`src/rtl/pc_unit.sv`:
```
// -----------------------------------------------------------------------------
// pc_unit : program counter with built-in circular return-address stack (RAS)
//
// Each cycle the next PC is chosen from one of four sources:
//   00 sequential step, 01 relative branch, 10 absolute jump, 11 return (pop).
// The PC and the RAS update only when C_PCWrite is high. C_Call pushes
// PC_OUT+STEP. When a return and a call happen together, the top entry is
// replaced. When the RAS is full it wraps and overwrites its oldest entry.
//
// Ports
//   clk, rst     clock, asynchronous active-high reset
//   C_PCWrite    update enable (0 = stall)
//   C_PCSrc      next-PC select
//   C_Call       push return address this update
//   BR_OFF       signed branch offset (OFF_W bits)
//   JMP_ADDR     absolute jump target
//   PC_OUT       registered current PC
//   PC_NEXT      combinational next-PC candidate
//   RAS_CNT      number of valid RAS entries
//   RAS_OVF      sticky: push while full
//   RAS_UNF      sticky: pop while empty
//   PC_MISALIGN  (PC_ALIGN_TRAP_EN only) sticky misaligned-target trap
//
// Optional feature macro: PC_ALIGN_TRAP_EN. When it is defined, an update
// whose target is not a multiple of STEP is suppressed and PC_MISALIGN is set.
// -----------------------------------------------------------------------------
module pc_unit #(
  parameter int PC_W         = 16,
  parameter int OFF_W        = 8,
  parameter int STEP         = 1,
  parameter int RESET_VECTOR = 0,
  parameter int RAS_DEPTH    = 4
) (
  input  logic                         clk,
  input  logic                         rst,
  input  logic                         C_PCWrite,
  input  logic [1:0]                   C_PCSrc,
  input  logic                         C_Call,
  input  logic [OFF_W-1:0]             BR_OFF,
  input  logic [PC_W-1:0]              JMP_ADDR,
  output logic [PC_W-1:0]              PC_OUT,
  output logic [PC_W-1:0]              PC_NEXT,
  output logic [$clog2(RAS_DEPTH):0]   RAS_CNT,
  output logic                         RAS_OVF,
  output logic                         RAS_UNF
`ifdef PC_ALIGN_TRAP_EN
  ,
  output logic                         PC_MISALIGN
`endif
);

  localparam int PTR_W = $clog2(RAS_DEPTH);
  localparam int CNT_W = PTR_W + 1;
  localparam logic [PC_W-1:0]  STEP_V = PC_W'(STEP);
  localparam logic [PC_W-1:0]  RST_V  = PC_W'(RESET_VECTOR);
  localparam logic [CNT_W-1:0] FULL_V = CNT_W'(RAS_DEPTH);

  typedef enum logic [1:0] {
    SRC_SEQ = 2'b00,
    SRC_BR  = 2'b01,
    SRC_JMP = 2'b10,
    SRC_RET = 2'b11
  } src_t;

  // Saturating increment: the count sticks at the depth while the pointer wraps.
  function automatic logic [CNT_W-1:0] sat_inc(input logic [CNT_W-1:0] c);
    return (c == FULL_V) ? c : c + CNT_W'(1);
  endfunction

  logic [PC_W-1:0]          ras [RAS_DEPTH];
  logic [PTR_W-1:0]         tos;
  logic [PTR_W-1:0]         tos_n;
  logic [CNT_W-1:0]         cnt_n;
  logic                     ovf_n;
  logic                     unf_n;
  logic                     wr_en;
  logic [PTR_W-1:0]         wr_idx;
  logic [PC_W-1:0]          ret_addr;
  logic [PC_W-1:0]          top;
  logic signed [OFF_W-1:0]  off_s;
  logic signed [PC_W-1:0]   off_ext;
  logic                     empty;
  logic                     full;
  logic                     is_ret;
  logic                     upd;
  src_t                     src;

  assign src      = src_t'(C_PCSrc);
  assign is_ret   = (src == SRC_RET);
  assign empty    = (RAS_CNT == '0);
  assign full     = (RAS_CNT == FULL_V);
  assign ret_addr = PC_OUT + STEP_V;
  assign top      = ras[tos];
  assign off_s    = BR_OFF;
  assign off_ext  = PC_W'(off_s);

  always_comb begin
    PC_NEXT = ret_addr;
    case (src)
      SRC_SEQ: PC_NEXT = ret_addr;
      SRC_BR:  PC_NEXT = PC_OUT + off_ext;
      SRC_JMP: PC_NEXT = JMP_ADDR;
      SRC_RET: PC_NEXT = empty ? RST_V : top;
      default: PC_NEXT = ret_addr;
    endcase
  end

`ifdef PC_ALIGN_TRAP_EN
  logic misalign;
  assign misalign = (PC_NEXT % STEP_V) != '0;
  // A misaligned target blocks the whole update, RAS included.
  assign upd = C_PCWrite && !misalign;

  always_ff @(posedge clk or posedge rst) begin
    if (rst) begin
      PC_MISALIGN <= 1'b0;
    end else if (C_PCWrite && misalign) begin
      PC_MISALIGN <= 1'b1;
    end
  end
`else
  assign upd = C_PCWrite;
`endif

  // RAS next-state: tos always indexes the newest entry.
  always_comb begin
    tos_n  = tos;
    cnt_n  = RAS_CNT;
    ovf_n  = RAS_OVF;
    unf_n  = RAS_UNF;
    wr_en  = 1'b0;
    wr_idx = tos;
    if (upd) begin
      if (is_ret) begin
        if (empty) unf_n = 1'b1;
        if (C_Call) begin
          // Pop and push together: overwrite the top in place.
          wr_en  = 1'b1;
          wr_idx = tos;
          if (empty) cnt_n = CNT_W'(1);
        end else if (!empty) begin
          tos_n = tos - PTR_W'(1);
          cnt_n = RAS_CNT - CNT_W'(1);
        end
      end else if (C_Call) begin
        // When full, tos+1 is the oldest slot, so wrapping overwrites it.
        wr_en  = 1'b1;
        wr_idx = tos + PTR_W'(1);
        tos_n  = tos + PTR_W'(1);
        cnt_n  = sat_inc(RAS_CNT);
        if (full) ovf_n = 1'b1;
      end
    end
  end

  // Stage boundary: control state (PC, pointer, count, flags) under reset.
  always_ff @(posedge clk or posedge rst) begin
    if (rst) begin
      PC_OUT  <= RST_V;
      tos     <= '0;
      RAS_CNT <= '0;
      RAS_OVF <= 1'b0;
      RAS_UNF <= 1'b0;
    end else begin
      tos     <= tos_n;
      RAS_CNT <= cnt_n;
      RAS_OVF <= ovf_n;
      RAS_UNF <= unf_n;
      if (upd) PC_OUT <= PC_NEXT;
    end
  end

  // Stage boundary: RAS storage, data only, no reset.
  always_ff @(posedge clk) begin
    if (wr_en) ras[wr_idx] <= ret_addr;
  end

endmodule

```
`config.mk`:
```
export PLATFORM = ihp-sg13g2
export DESIGN_NAME = pc_unit
export DESIGN_NICKNAME = d
export VERILOG_FILES = /design/src/rtl/pc_unit.sv
export SDC_FILE = /design/constraint.sdc
export NUM_CORES = 1
export LEC_CHECK = 0
export BUFFER_PORTS_ARGS = -buffer_cell sg13g2_buf_2
export CAP_MARGIN = 30
export CELL_PAD_IN_SITES_DETAIL_PLACEMENT = 2
export CELL_PAD_IN_SITES_GLOBAL_PLACEMENT = 2
export CORE_MARGIN = 30
export CORE_UTILIZATION = 41
export CTS_CLUSTER_DIAMETER = 100
export DETAILED_ROUTE_END_ITERATION = 8
export GPL_TIMING_DRIVEN = 0
export PLACE_DENSITY_LB_ADDON = 0.1
export SLEW_MARGIN = 20
export SYNTH_ARGS = -nofsm -noshare
export SYNTH_HDL_FRONTEND = slang
export SYNTH_SLANG_ARGS = --single-unit
```
`constraint.sdc`:
```
create_clock -name clk -period 1.7 [get_ports clk]
set_input_delay 0.255 -clock clk [delete_from_list [all_inputs] [get_ports clk]]
set_output_delay 0.255 -clock clk [all_outputs]
set_load 0.02 [all_outputs]
```
Yosys cells after proc, flatten, opt, wreduce, memory -nomap -nowiden

Memories as Yosys holds them, arrays and structs flattened.
Index checks and enable logic that the tools add are counted.

$add $sub $neg: 6
Eq/ne operators: 9
Mux-type cells: 18
Bitwise gates (word level): 1
Reduce and logical (&&, ||, !) cells: 7

Operators with widths:

| operator                                                               | number |
|---|---|
| 16-bit one-hot mux with 4 select lines                                 | 1 |
| 3-bit 2-to-1 mux                                                       | 6 |
| 16-bit by 1-bit adder with 16-bit output (second input constant)       | 1 |
| 16-bit adder                                                           | 1 |
| 16-bit 2-to-1 mux                                                      | 1 |
| 2-bit 2-to-1 mux                                                       | 6 |
| 2-bit != test (second input constant)                                  | 3 |
| 3-bit AND reduction                                                    | 2 |
| 5-bit AND reduction                                                    | 1 |
| 2-bit equality test (second input constant)                            | 2 |
| 1-bit 2-to-1 mux                                                       | 4 |
| 4-bit AND reduction                                                    | 1 |
| 3-bit by 1-bit adder with 3-bit output (second input constant)         | 1 |
| 3-bit equality test (second input constant)                            | 1 |
| 3-bit zero test                                                        | 1 |
| 3-bit != test (second input constant)                                  | 1 |
| 3-bit by 1-bit subtractor with 3-bit output (second input constant)    | 1 |
| 2-bit by 1-bit adder with 2-bit output (second input constant)         | 1 |
| 2-bit by 1-bit equality test with 1-bit output (second input constant) | 1 |
| 2-bit zero test                                                        | 1 |
| 2-bit by 1-bit != test with 1-bit output (second input constant)       | 1 |
| 2-bit nonzero test                                                     | 1 |
| 2-bit by 1-bit subtractor with 2-bit output (second input constant)    | 1 |
| 1-bit NOT                                                              | 1 |

Bits in registers: 23
Memory bits (writable): 64
Bits of input ports: 30
Output and inout bits: 37
Word-level logic and storage cells: 47
Memories: 1

Memory list:

| memory | depth | bits a word | rd ports | clocked after Yosys merged registers in | write ports | RTL line | text |
|---|---|---|---|---|---|---|---|
| ras    | 4     | 16          | 1        | 0                                       | 1           | 70       | `logic [PC_W-1:0] ras [RAS_DEPTH];` |

Depth between registers and ports, before layout

Gate-level depths: netlist (run 1).

Depth in word-level cells: 4
Mapped depth: 11
Depth with buffers taken out: 7

Worst setup path before layout (run 1)

OpenSTA, ideal clock, no wires.

Kind: flip-flop to output port
Start: register PC_OUT[0]
End: output PC_NEXT[9]
Arrival time: 1.456 ns
Data required time: 1.445 ns
Path slack: -0.011 ns
Cell stages (with the launch flop): 12
Path buffers: 4
Cell sequence: dfrbpq_1 -> buf_16 -> a22oi_1 -> o21ai_1 -> nand3b_1 -> buf_1 -> nand3_1 -> buf_2 -> buf_2 -> nand3_1 -> and4_1 -> nor3_1

Cells in the longest elaborated chain, start to end: 2
Elaborated cells on any way between the ends: 3
Classes of those cells: 2 x add/sub; 1 x mux

Ends and longest elaborated chain:

| element                                                                         | RTL line | text |
|---|---|---|
| from (decl)                                                                     | 41       | `output logic [PC_W-1:0] PC_OUT,` |
| from (signal assigned)                                                          | 159      | `PC_OUT <= RST_V;` |
| from (signal assigned)                                                          | 169      | `if (upd) PC_OUT <= PC_NEXT;` |
| 16-bit adder / 16-bit by 1-bit adder with 16-bit output (equally long branches) | 101, 92  |  |
| 16-bit one-hot mux with 4 select lines (*)                                      | 99       | `case (src)` |
| to (decl)                                                                       | 42       | `output logic [PC_W-1:0] PC_NEXT,` |

Every way passes the cells marked *; elsewhere a longest branch is shown, timed or not.

Worst setup path after layout (run 1)

Start: register PC_OUT[1]
End: output PC_NEXT[9]

Same word-level chain as after synthesis.

==> impl_metrics.ini, run 1 <==
[run_status]
outcome = finished with violations
violations = max-fanout violations, negative setup slack

[floorplan]
die_h_um = 218
coreArea_sq_um = 24400
initial_utilization = 0.4195
row_count = 41
taps = 0
io_pins = 67
fp.dieW_um = 218
fp.dieArea_sq_um = 47520

[global_routing]
overflow = 0
antenna_found_initial = 0
track_usage = 0.09108
grt_pass1_vias = 6033
grt_pass1_wl_mm = 48.50
grt_max_degree = 17

[synthesis]
yosysSeqAreaShare = 0.4164
yosys-top-cells-count = dfrbpq_1 (87), nor2_1 (62), mux2_1 (47)
synth_top_area_cell = dfrbpq_1
synth_area_sq_um = 10240
synth_top_area_frac = 0.4164
synth_seq_cells = 87
syn_inst = 595
synth_most_common_cell = dfrbpq_1
synth_cell_types = 39
synth_flop_cell = dfrbpq_1
ys_warn_count = 1
avgSynthCellArea_sq_um = 17.20
synth.area.top_cells = dfrbpq_1 (42%), mux2_1 (8.3%), mux4_1 (6.3%)

[power_and_ir_drop]
seq_power_share = 0.377
switching_share = 0.3168
p_clk_frac = 0.182
p_int_uw = 8139
power.density_nw_per_um2 = 854.5
p_sw_uw = 3774
power_uw = 11910
max-vdd-ir-drop_v = 0.03604
p_leak_uw = 0.7509
p_comb_frac = 0.441

[clocking]
cts_num_sinks = 87
cts_tree = built
cts_buffers = 17
clk_path_buf_depth = 2
root_buffer = buf_8
clk_pin_slew_ns = 0.03
cts_hold_buf = 0
clk_latency_ns = 0.31
h-tree-depth = 4

[routing]
wirelength_mm = 35.50
drt-initial-drc-count = 445
final_antenna_net_count = 0
via_per_inst = 6.646
first_pass_iters = 4
post_drt_wl_per_cell_um = 40.11
route.vias.total = 5882
drc_errors = 0

[setup_path]
reg2regPathDepth = 11
crit_start = PC_OUT[1]
r2r_slack_ns = -0.11
arrival_ns = 1.96
critPathCaptureType = output pin
required_ns = 1.44
start_kind = flop
crit_fanout = 7
reg2reg_to = PC_OUT[9]
rr_startpoint = PC_OUT[1]
criticalPathCategory = flop to output pin

[sta]
final.setup.tns_ns = -5.436
setup_violations = 20
fin_skew_ns = 0.01203
worst_slack_ns = -0.5130
finalCritPeriodShare = 1.302
drv_slew = 0
finalCriticalPeriod_ns = 2.213
fmax_mhz = 451.9
drv_fanout = 1
hold_viol = 0
slew-limit-headroom = 0.8582
worst_pin_slew_ns = 0.3555
rsz0062_at_grt = yes
hold_slack_ns = 0.2100

[hold_path]
hold_depth = 4
holdCritStartpoint = C_PCWrite
min_to = RAS_CNT[1]
hp-class = input port to flop

[final_layout]
drive_above_1_share = 0.2350
areaGrowthSynthToFinish_pct = 36.22
fin_nets = 908
finalInstanceArea_sq_um = 13940
diodes = 0

[run]
maxCapViolCount = 0

[placement]
port_buffers = 58
placedInstanceArea_sq_um = 11520
place_congestion = 0.4982
hpwlAfterDp_mm = 22.81
-- cells in the final DEF, fill, tap and decap left out, drive strengths merged --
master and count:
or2 8, or4 3, dfrbpq 87, and2 5
and4 6, buf 273, o21ai 42, nand3 24
mux2 52, nor2b 4, nand2b 9, xor2 7
a21o 7, nand4 12, nand2 46, nor2 63
nand3b 2, a21oi 41, and3 4, inv 26
a221oi 8, nor4 5, xnor2 20, nor3 21
tiehi 64, a22oi 21, or3 8, mux4 17
-- through the flow --
| step | std cells | worst slack, ns | util |
|---|---|---|---|
| 6_report | 885 | -0.5130 | 0.5714 |
| 5_1_grt | 885 | -0.5734 | 0.5714 |
| 4_1_cts | 856 | -0.4384 | 0.5471 |
| 3_5_place_dp | 757 | -0.6669 | 0.4723 |
| 3_3_place_gp | 716 | -0.3271 | 0.4601 |
| 2_1_floorplan | 658 | 0.01564 | - |
-- cells by family (layout without fill, tap and decap cells) --
family / after synthesis / count (layout) / share of synthesized area
simple gates: 220 / 220 / 0.1911
compound gates: 119 / 119 / 0.1175
flops: 87 / 87 / 0.4164
buf+inv: 72 / 299 / 0.07960
mux: 69 / 69 / 0.1564
xor+xnor: 27 / 27 / 0.03829
other cells: 1 / 64 / 0.0007091
-- sequential cells by signal (all words and copies together), names as in the netlist --
name and flops:
ras 64, PC_OUT 16, RAS_UNF 1, RAS_OVF 1
RAS_CNT 3, tos 2
-- power groups by stage --
stage / Clock [uW] / Sequential, uW / Combinational (uW)
6_report: 2170 / 4500 / 5250
3_5_place_dp: 0 / 4430 / 3900
2_1_floorplan: 0 / 4420 / 2590
3_3_place_gp: 0 / 4380 / 3660
5_1_grt: 2270 / 4560 / 5590
4_1_cts: 2150 / 4450 / 4570
-- repair_timing --
action                                  in CTS  in global routing
endpoints found under the setup margin      76                 61
hold endpoints to repair                     0                  0
setup buffers                               85                 52
gates resized for setup                     78                 51
pin swaps                                   40                 46
-- worst max path at each step --
| stage | end | slack (ns) |
|---|---|---|
| finish | PC_NEXT[9] | -0.51 |
| global route | PC_NEXT[9] | -0.57 |
| CTS | PC_NEXT[9] | -0.44 |
| detailed placement | PC_NEXT[9] | -0.67 |
| global placement | PC_NEXT[14] | -0.33 |
| floorplan | PC_NEXT[15] | 0.02 |
-- worst max-delay path, stage by stage, from the launching register on --
cell and delay, ns:
dfrbpq_2 0.22, buf_2 0.09, a22oi_1 0.13, o21ai_1 0.19, a21oi_2 0.12, or3_1 0.14
buf_2 0.14, o21ai_1 0.23, and4_1 0.23, nor3_2 0.05, buf_2 0.11
-- cell type report --
cell class / count / area (sq um)
Clock inverter: 9 / 48.99
Multi-Input combinational cell: 435 / 5363
Tie cell: 64 / 464.5
Clock buffer: 17 / 749.3
Sequential cell: 87 / 4273
Inverter: 17 / 92.53
Timing Repair Buffer: 205 / 2232
Fill cell: 1447 / 10460
Buffer: 51 / 718.5
-- routing by layer --
layer	routed length, um	vias to the layer above	part of all wire	track usage
Metal2	19950	2972	0.56	0.2442
Metal3	13580	186	0.38	0.1272
Metal1	-	2722	-	-
Metal4	1960	2	0.055	0.006372
Metal5	0	-	0	0
Note: power is estimated with default switching activity, not from simulation.
==> inputs of run 2 (changes only) <==
Settings changed: ABC_AREA from default to 1, CORE_UTILIZATION 41 to 37.
==> impl_metrics.ini, run 2 <==
[run_status]
outcome = finished with violations
violations = max-fanout violations, negative setup slack

[power_and_ir_drop]
power_uw = 10510
p_comb_frac = 0.367
p_leak_uw = 0.7689
p_sw_uw = 3464
seq_power_share = 0.425
p_int_uw = 7045
p_clk_frac = 0.208
max-vdd-ir-drop_v = 0.01601
switching_share = 0.3296
power.density_nw_per_um2 = 818.7

[setup_path]
critPathCaptureType = output pin
arrival_ns = 2.58
cp_slowest_cell = dfrbpq_2
rr_startpoint = PC_OUT[2]
criticalPathCategory = flop to output pin
critPathMostFrequentCell = buf_1
crit_fanout = 5
crit_path_cell_trace = xor2_1 > buf_1 > buf_1 > buf_1 > buf_1 > buf_1 > buf_1 > buf_1 > buf_1 > buf_1 > buf_1 > buf_1 > buf_1 > buf_1 > buf_1 > buf_1 > buf_1 > buf_1 > buf_1 > o21ai_1 > nand4_1 > buf_2 > buf_8
worst-path-buf-inv = 20
start_kind = flop
required_ns = 1.44
cpPeakStageDelay_ns = 0.25
reg2reg_to = PC_OUT[2]
reg2regPathDepth = 27
r2r_slack_ns = -1.02
cp_top_family = buffers and inverters

[routing]
post_drt_wl_per_cell_um = 35.55
via_per_inst = 6.087
first_pass_iters = 5
wirelength_mm = 34.49
final_antenna_net_count = 0
drt-initial-drc-count = 422
drc_errors = 0
route.vias.total = 5904

[sta]
slew-limit-headroom = 0.8575
final.setup.tns_ns = -21.17
worst_pin_slew_ns = 0.3574
worst_slack_ns = -1.139
setup_violations = 75
finalCriticalPeriod_ns = 2.839
fin_skew_ns = 0.01357
fmax_mhz = 352.2
drv_slew = 0
rsz0062_at_grt = yes
finalCritPeriodShare = 1.670
hold_viol = 0
drv_fanout = 1

[floorplan]
fp.dieW_um = 216.2
taps = 0
coreArea_sq_um = 24100
fp.dieArea_sq_um = 46740
initial_utilization = 0.3745
row_count = 41
io_pins = 67
die_h_um = 216.2

[synthesis]
ys_warn_count = 1
synth_most_common_cell = nand2_1
syn_inst = 632
synth_top_area_cell = dfrbpq_1
synth_cell_types = 28
avgSynthCellArea_sq_um = 14.28
synth_top_area_frac = 0.4722
synth.area.top_cells = dfrbpq_1 (47%), nand2_1 (8.0%), a21oi_1 (5.5%)
synth_seq_cells = 87
yosys-top-cells-count = nand2_1 (99), dfrbpq_1 (87), inv_1 (79)
synth_flop_cell = dfrbpq_1
synth_area_sq_um = 9027
yosysSeqAreaShare = 0.4722

[final_layout]
diodes = 0
fin_cells = 970
final_common_cell = buf_1
seqCellArea_sq_um = 4273
nFillCells = 1572
mostFrequentLayoutCells = buf_1 (158), buf_2 (99), dfrbpq_1 (81)
multi_input_area_sq_um = 4320
areaGrowthSynthToFinish_pct = 42.21
largest_reg_flops = 64
drive_above_1_share = 0.2495
regMostFlops = ras
top_regs = ras x64, PC_OUT x16, RAS_CNT x3
fin_nets = 993

[global_routing]
grt_max_degree = 17
antenna_found_initial = 0
overflow = 0
grt_pass1_vias = 5890
grt_pass1_wl_mm = 47.83
track_usage = 0.09113

[clocking]
cts_tree = built
h-tree-depth = 4
cts_num_sinks = 87
root_buffer = buf_8
clk_pin_slew_ns = 0.03
cts_buffers = 17
clk_path_buf_depth = 2
clk_latency_ns = 0.31

[placement]
dp.cells = 782
place_congestion = 0.5240
hpwlAfterDp_mm = 20.37
port_buffers = 63

[hold_path]
hp-class = flop to flop
min_to = ras[0][7]
hold_depth = 2
holdCritStartpoint = ras[0][7]

[run]
maxCapViolCount = 0
[run 2: changes by cell type after synthesis, sizes merged, moves of 6 or more]
cell   previous run  this run
or2               8         0
nor2             63        70
mux4             17         0
nand2            46       114
mux2             52        14
or3               8         0
buf              55        29
xnor2            20        12
a21oi            41        56
inv              17        82
a22oi            21        32
nor3             21         3
and4              6         0
[run 2: timing repair]
action                                  CTS  global route
endpoints found under the setup margin   98            74
hold buffers                              0             0
pin swaps                                27            30
endpoints found under the hold margin     0             0
setup buffers                           149            66
resized for setup                        64            93
[run 2: cell families (layout without fill, tap and decap cells)]
logic type,after synthesis,after routing,synth area share
and+or+nand+nor,253,253,0.2314
AOI/OAI and AO/OA,147,147,0.1611
buffers and inverters,111,386,0.07579
DFF,87,87,0.4722
xor gates and xnor gates,19,19,0.03056
muxes,14,14,0.02814
other,1,64,0.0008041
[run 2: worst max-delay path by stage]
stage,slack (ns),from,to,cells after the start
final,-1.14,PC_OUT[2],PC_NEXT[2],23
after detailed placement,-0.69,BR_OFF[0],PC_NEXT[15],21
after global placement,-0.61,C_PCSrc[1],PC_NEXT[12],8
after floorplan,-0.25,PC_OUT[0],PC_NEXT[15],19
after global routing,-1.24,PC_OUT[2],PC_NEXT[2],23
after CTS,-0.77,PC_OUT[0],PC_NEXT[15],21
[run 2: per-layer routing]
layer | wire, um | GRT usage
Metal2 | 19940 | 0.2538
Metal3 | 12420 | 0.1204
Metal4 | 2103 | 0.005413
Metal5 | 28 | 0.0002921
[run 2: worst reg2reg max path, stage delays in order (launching register included)]
cell,delay [ns]
dfrbpq_2,0.25
xor2_1,0.14
buf_1,0.12
buf_1,0.09
buf_1,0.07
buf_1,0.07
buf_1,0.07
buf_1,0.07
buf_1,0.07
buf_1,0.07
buf_1,0.06
buf_1,0.07
buf_1,0.06
buf_1,0.07
buf_1,0.06
buf_1,0.07
buf_1,0.09
buf_1,0.08
buf_1,0.07
buf_1,0.07
o21ai_1,0.14
nand4_1,0.20
buf_2,0.13
buf_2,0.08
buf_2,0.08
buf_2,0.08
nand2_1,0.05
o21ai_1,0.10
[run 2: cell type report]
class	count	share of cell area
inverter	82	0.03859
tie	64	0.03618
multi-input combinational	433	0.3365
buffer	24	0.01753
clock buffer	17	0.05837
clock inverter	9	0.003816
sequential	87	0.3329
timing repair buffer	254	0.1761
[run 2: power groups by stage]
stage | Clock, uW | Sequential, uW | Combinational [uW]
2_1_floorplan | 0 | 4400 | 1660
3_3_place_gp | 0 | 4370 | 2560
3_5_place_dp | 0 | 4410 | 2730
4_1_cts | 2140 | 4410 | 3220
5_1_grt | 2280 | 4530 | 4180
6_report | 2180 | 4470 | 3860
[run 2: metrics by stage]
stage               hold slack [ns]  worst slack (ns)    util  cell area [sq um]
global placement             0.2731           -0.6095  0.4179              10070
finish                       0.2888            -1.139  0.5326              12840
floorplan                    0.2657           -0.2550       -               9500
detailed placement           0.2805           -0.6947  0.4251              10250
CTS                          0.2787           -0.7668  0.5076              12230
global route                 0.2957            -1.240  0.5326              12840
==> inputs of run 3 (changes only) <==
Settings changed: RECOVER_POWER from default to 25.
==> impl_metrics.ini, run 3 (synthesis results as in run 2) <==
[clocking]
clk_pin_slew_ns = 0.03
cts_tree = built
cts_hold_buf = 0
cts_buffers = 17
clk_path_buf_depth = 2
cts_num_sinks = 87
h-tree-depth = 4
root_buffer = buf_8
clk_latency_ns = 0.31

[routing]
final_antenna_net_count = 0
top_layer = Metal5
dr_wl_metal3_mm = 12.42
route.vias.total = 5904
wl_metal2_mm = 19.94
drc_errors = 0
wirelength_mm = 34.49
wl_metal4_mm = 2.103
post_drt_wl_per_cell_um = 35.56
via_per_inst = 6.087
first_pass_iters = 5
drt-initial-drc-count = 422

[sta]
fmax_mhz = 352.2
hold_viol = 0
slew-limit-headroom = 0.8575
setup_violations = 75
fin_skew_ns = 0.01357
finalCriticalPeriod_ns = 2.839
worst_pin_slew_ns = 0.3574
final.setup.tns_ns = -21.17
worst_slack_ns = -1.139
drv_fanout = 1
drv_slew = 0
rsz0062_at_grt = yes
finalCritPeriodShare = 1.670

[setup_path]
reg2regPathDepth = 27
crit_path_cell_trace = xor2_1 > buf_1 > buf_1 > buf_1 > buf_1 > buf_1 > buf_1 > buf_1 > buf_1 > buf_1 > buf_1 > buf_1 > buf_1 > buf_1 > buf_1 > buf_1 > buf_1 > buf_1 > buf_1 > o21ai_1 > nand4_1 > buf_2 > buf_8
cp_slowest_cell = dfrbpq_2
critPathMostFrequentCell = buf_1
worst-path-buf-inv = 20
crit_fanout = 5
arrival_ns = 2.58
cpPeakStageDelay_ns = 0.25
cp_num_cells = 23
reg2reg_to = PC_OUT[2]
rr_startpoint = PC_OUT[2]
required_ns = 1.44
cp_top_family = buffers and inverters
critPathCapture = PC_NEXT[2]
start_kind = flop
critPathCaptureType = output pin
r2r_slack_ns = -1.02
crit_start = PC_OUT[2]
criticalPathCategory = flop to output pin

[final_layout]
utilization = 0.5325
top_regs = ras x64, PC_OUT x16, RAS_CNT x3
drive_above_1_share = 0.2485
fin_nets = 993
multi_input_area_sq_um = 4320
largest_reg_flops = 64
diodes = 0
areaGrowthSynthToFinish_pct = 42.19
nFillCells = 1571
mostFrequentLayoutCells = buf_1 (158), buf_2 (99), dfrbpq_1 (81)
finalInstanceArea_sq_um = 12840
final_common_cell = buf_1
seqCellArea_sq_um = 4273
regMostFlops = ras

[power_and_ir_drop]
p_sw_uw = 3462
seq_power_share = 0.425
p_clk_frac = 0.208
switching_share = 0.3295
max-vdd-ir-drop_v = 0.01601
p_leak_uw = 0.7692
p_comb_frac = 0.367
power.density_nw_per_um2 = 818.6
p_int_uw = 7044

[run_status]
violations = max-fanout violations, negative setup slack
outcome = finished with violations

[floorplan]
die_h_um = 216.2
initial_utilization = 0.3745
io_pins = 67
fp.dieW_um = 216.2
coreArea_sq_um = 24100
taps = 0
row_count = 41
fp.dieArea_sq_um = 46740

[global_routing]
grt_max_degree = 17
overflow = 0
grt_pass1_wl_mm = 47.83
grt_pass1_vias = 5890
track_usage = 0.09113
antenna_found_initial = 0

[placement]
port_buffers = 63
place_congestion = 0.5240
hpwlAfterDp_mm = 20.37
placedInstanceArea_sq_um = 10250

[run]
maxCapViolCount = 0

[hold_path]
hp-class = flop to flop
run 3: power by group through the flow:
stage	Combinational, uW	Clock [uW]	Sequential, uW
global route	4180	2280	4530
global placement	2560	0	4370
finish	3860	2180	4470
CTS	3220	2140	4410
floorplan	1660	0	4400
detailed placement	2730	0	4410
run 3: worst min-delay path by stage:
| stage | start | end | slack, ns | cells after the start |
|---|---|---|---|---|
| after floorplan | ras[1][7] | ras[1][7] | 0.27 | 2 |
| after global placement | RAS_UNF | RAS_UNF | 0.27 | 1 |
| after detailed placement | RAS_UNF | RAS_UNF | 0.28 | 1 |
| after CTS | rst | PC_OUT[5] | 0.28 | 3 |
| after global routing | RAS_UNF | RAS_UNF | 0.30 | 1 |
| final | ras[0][7] | ras[0][7] | 0.29 | 2 |
run 3: worst reg2reg max path, stage delays in order, from the launching register on:
cell	delay, ns
dfrbpq_2	0.25
xor2_1	0.14
buf_1	0.12
buf_1	0.09
buf_1	0.07
buf_1	0.07
buf_1	0.07
buf_1	0.07
buf_1	0.07
buf_1	0.07
buf_1	0.06
buf_1	0.07
buf_1	0.06
buf_1	0.07
buf_1	0.06
buf_1	0.07
buf_1	0.09
buf_1	0.08
buf_1	0.07
buf_1	0.07
o21ai_1	0.14
nand4_1	0.20
buf_2	0.13
buf_2	0.08
buf_2	0.08
buf_2	0.08
nand2_1	0.05
o21ai_1	0.10
run 3: per-stage QoR:
step           hold slack [ns]  worst slack (ns)  std cells  power, uW
3_3_place_gp            0.2731           -0.6095        758       6932
4_1_cts                 0.2787           -0.7668        938       9776
3_5_place_dp            0.2805           -0.6947        782       7145
2_1_floorplan           0.2657           -0.2550        695       6060
6_report                0.2888            -1.139        970      10510
5_1_grt                 0.2957            -1.240        970      10990
run 3: what timing repair did:
action	in CTS	in global routing
resized for setup	64	93
setup endpoints to repair	98	74
endpoints found under the hold margin	0	0
setup buffers	149	66
pin swaps	27	30
run 3: final cells by class:
cell class	instances	area share
plain buffers	24	0.01753
clock buffers	17	0.05838
clock inverters	9	0.003817
inverters	82	0.03845
multi-input cells	433	0.3366
flip-flops and latches	87	0.3329
tie cells	64	0.03619
repair buffers	254	0.1761
run 3: routing by layer:
metal | vias up | track usage
Metal5 | - | 0.0002921
Metal1 | 2762 | -
Metal3 | 234 | 0.1204
Metal2 | 2906 | 0.2538
Metal4 | 2 | 0.005413
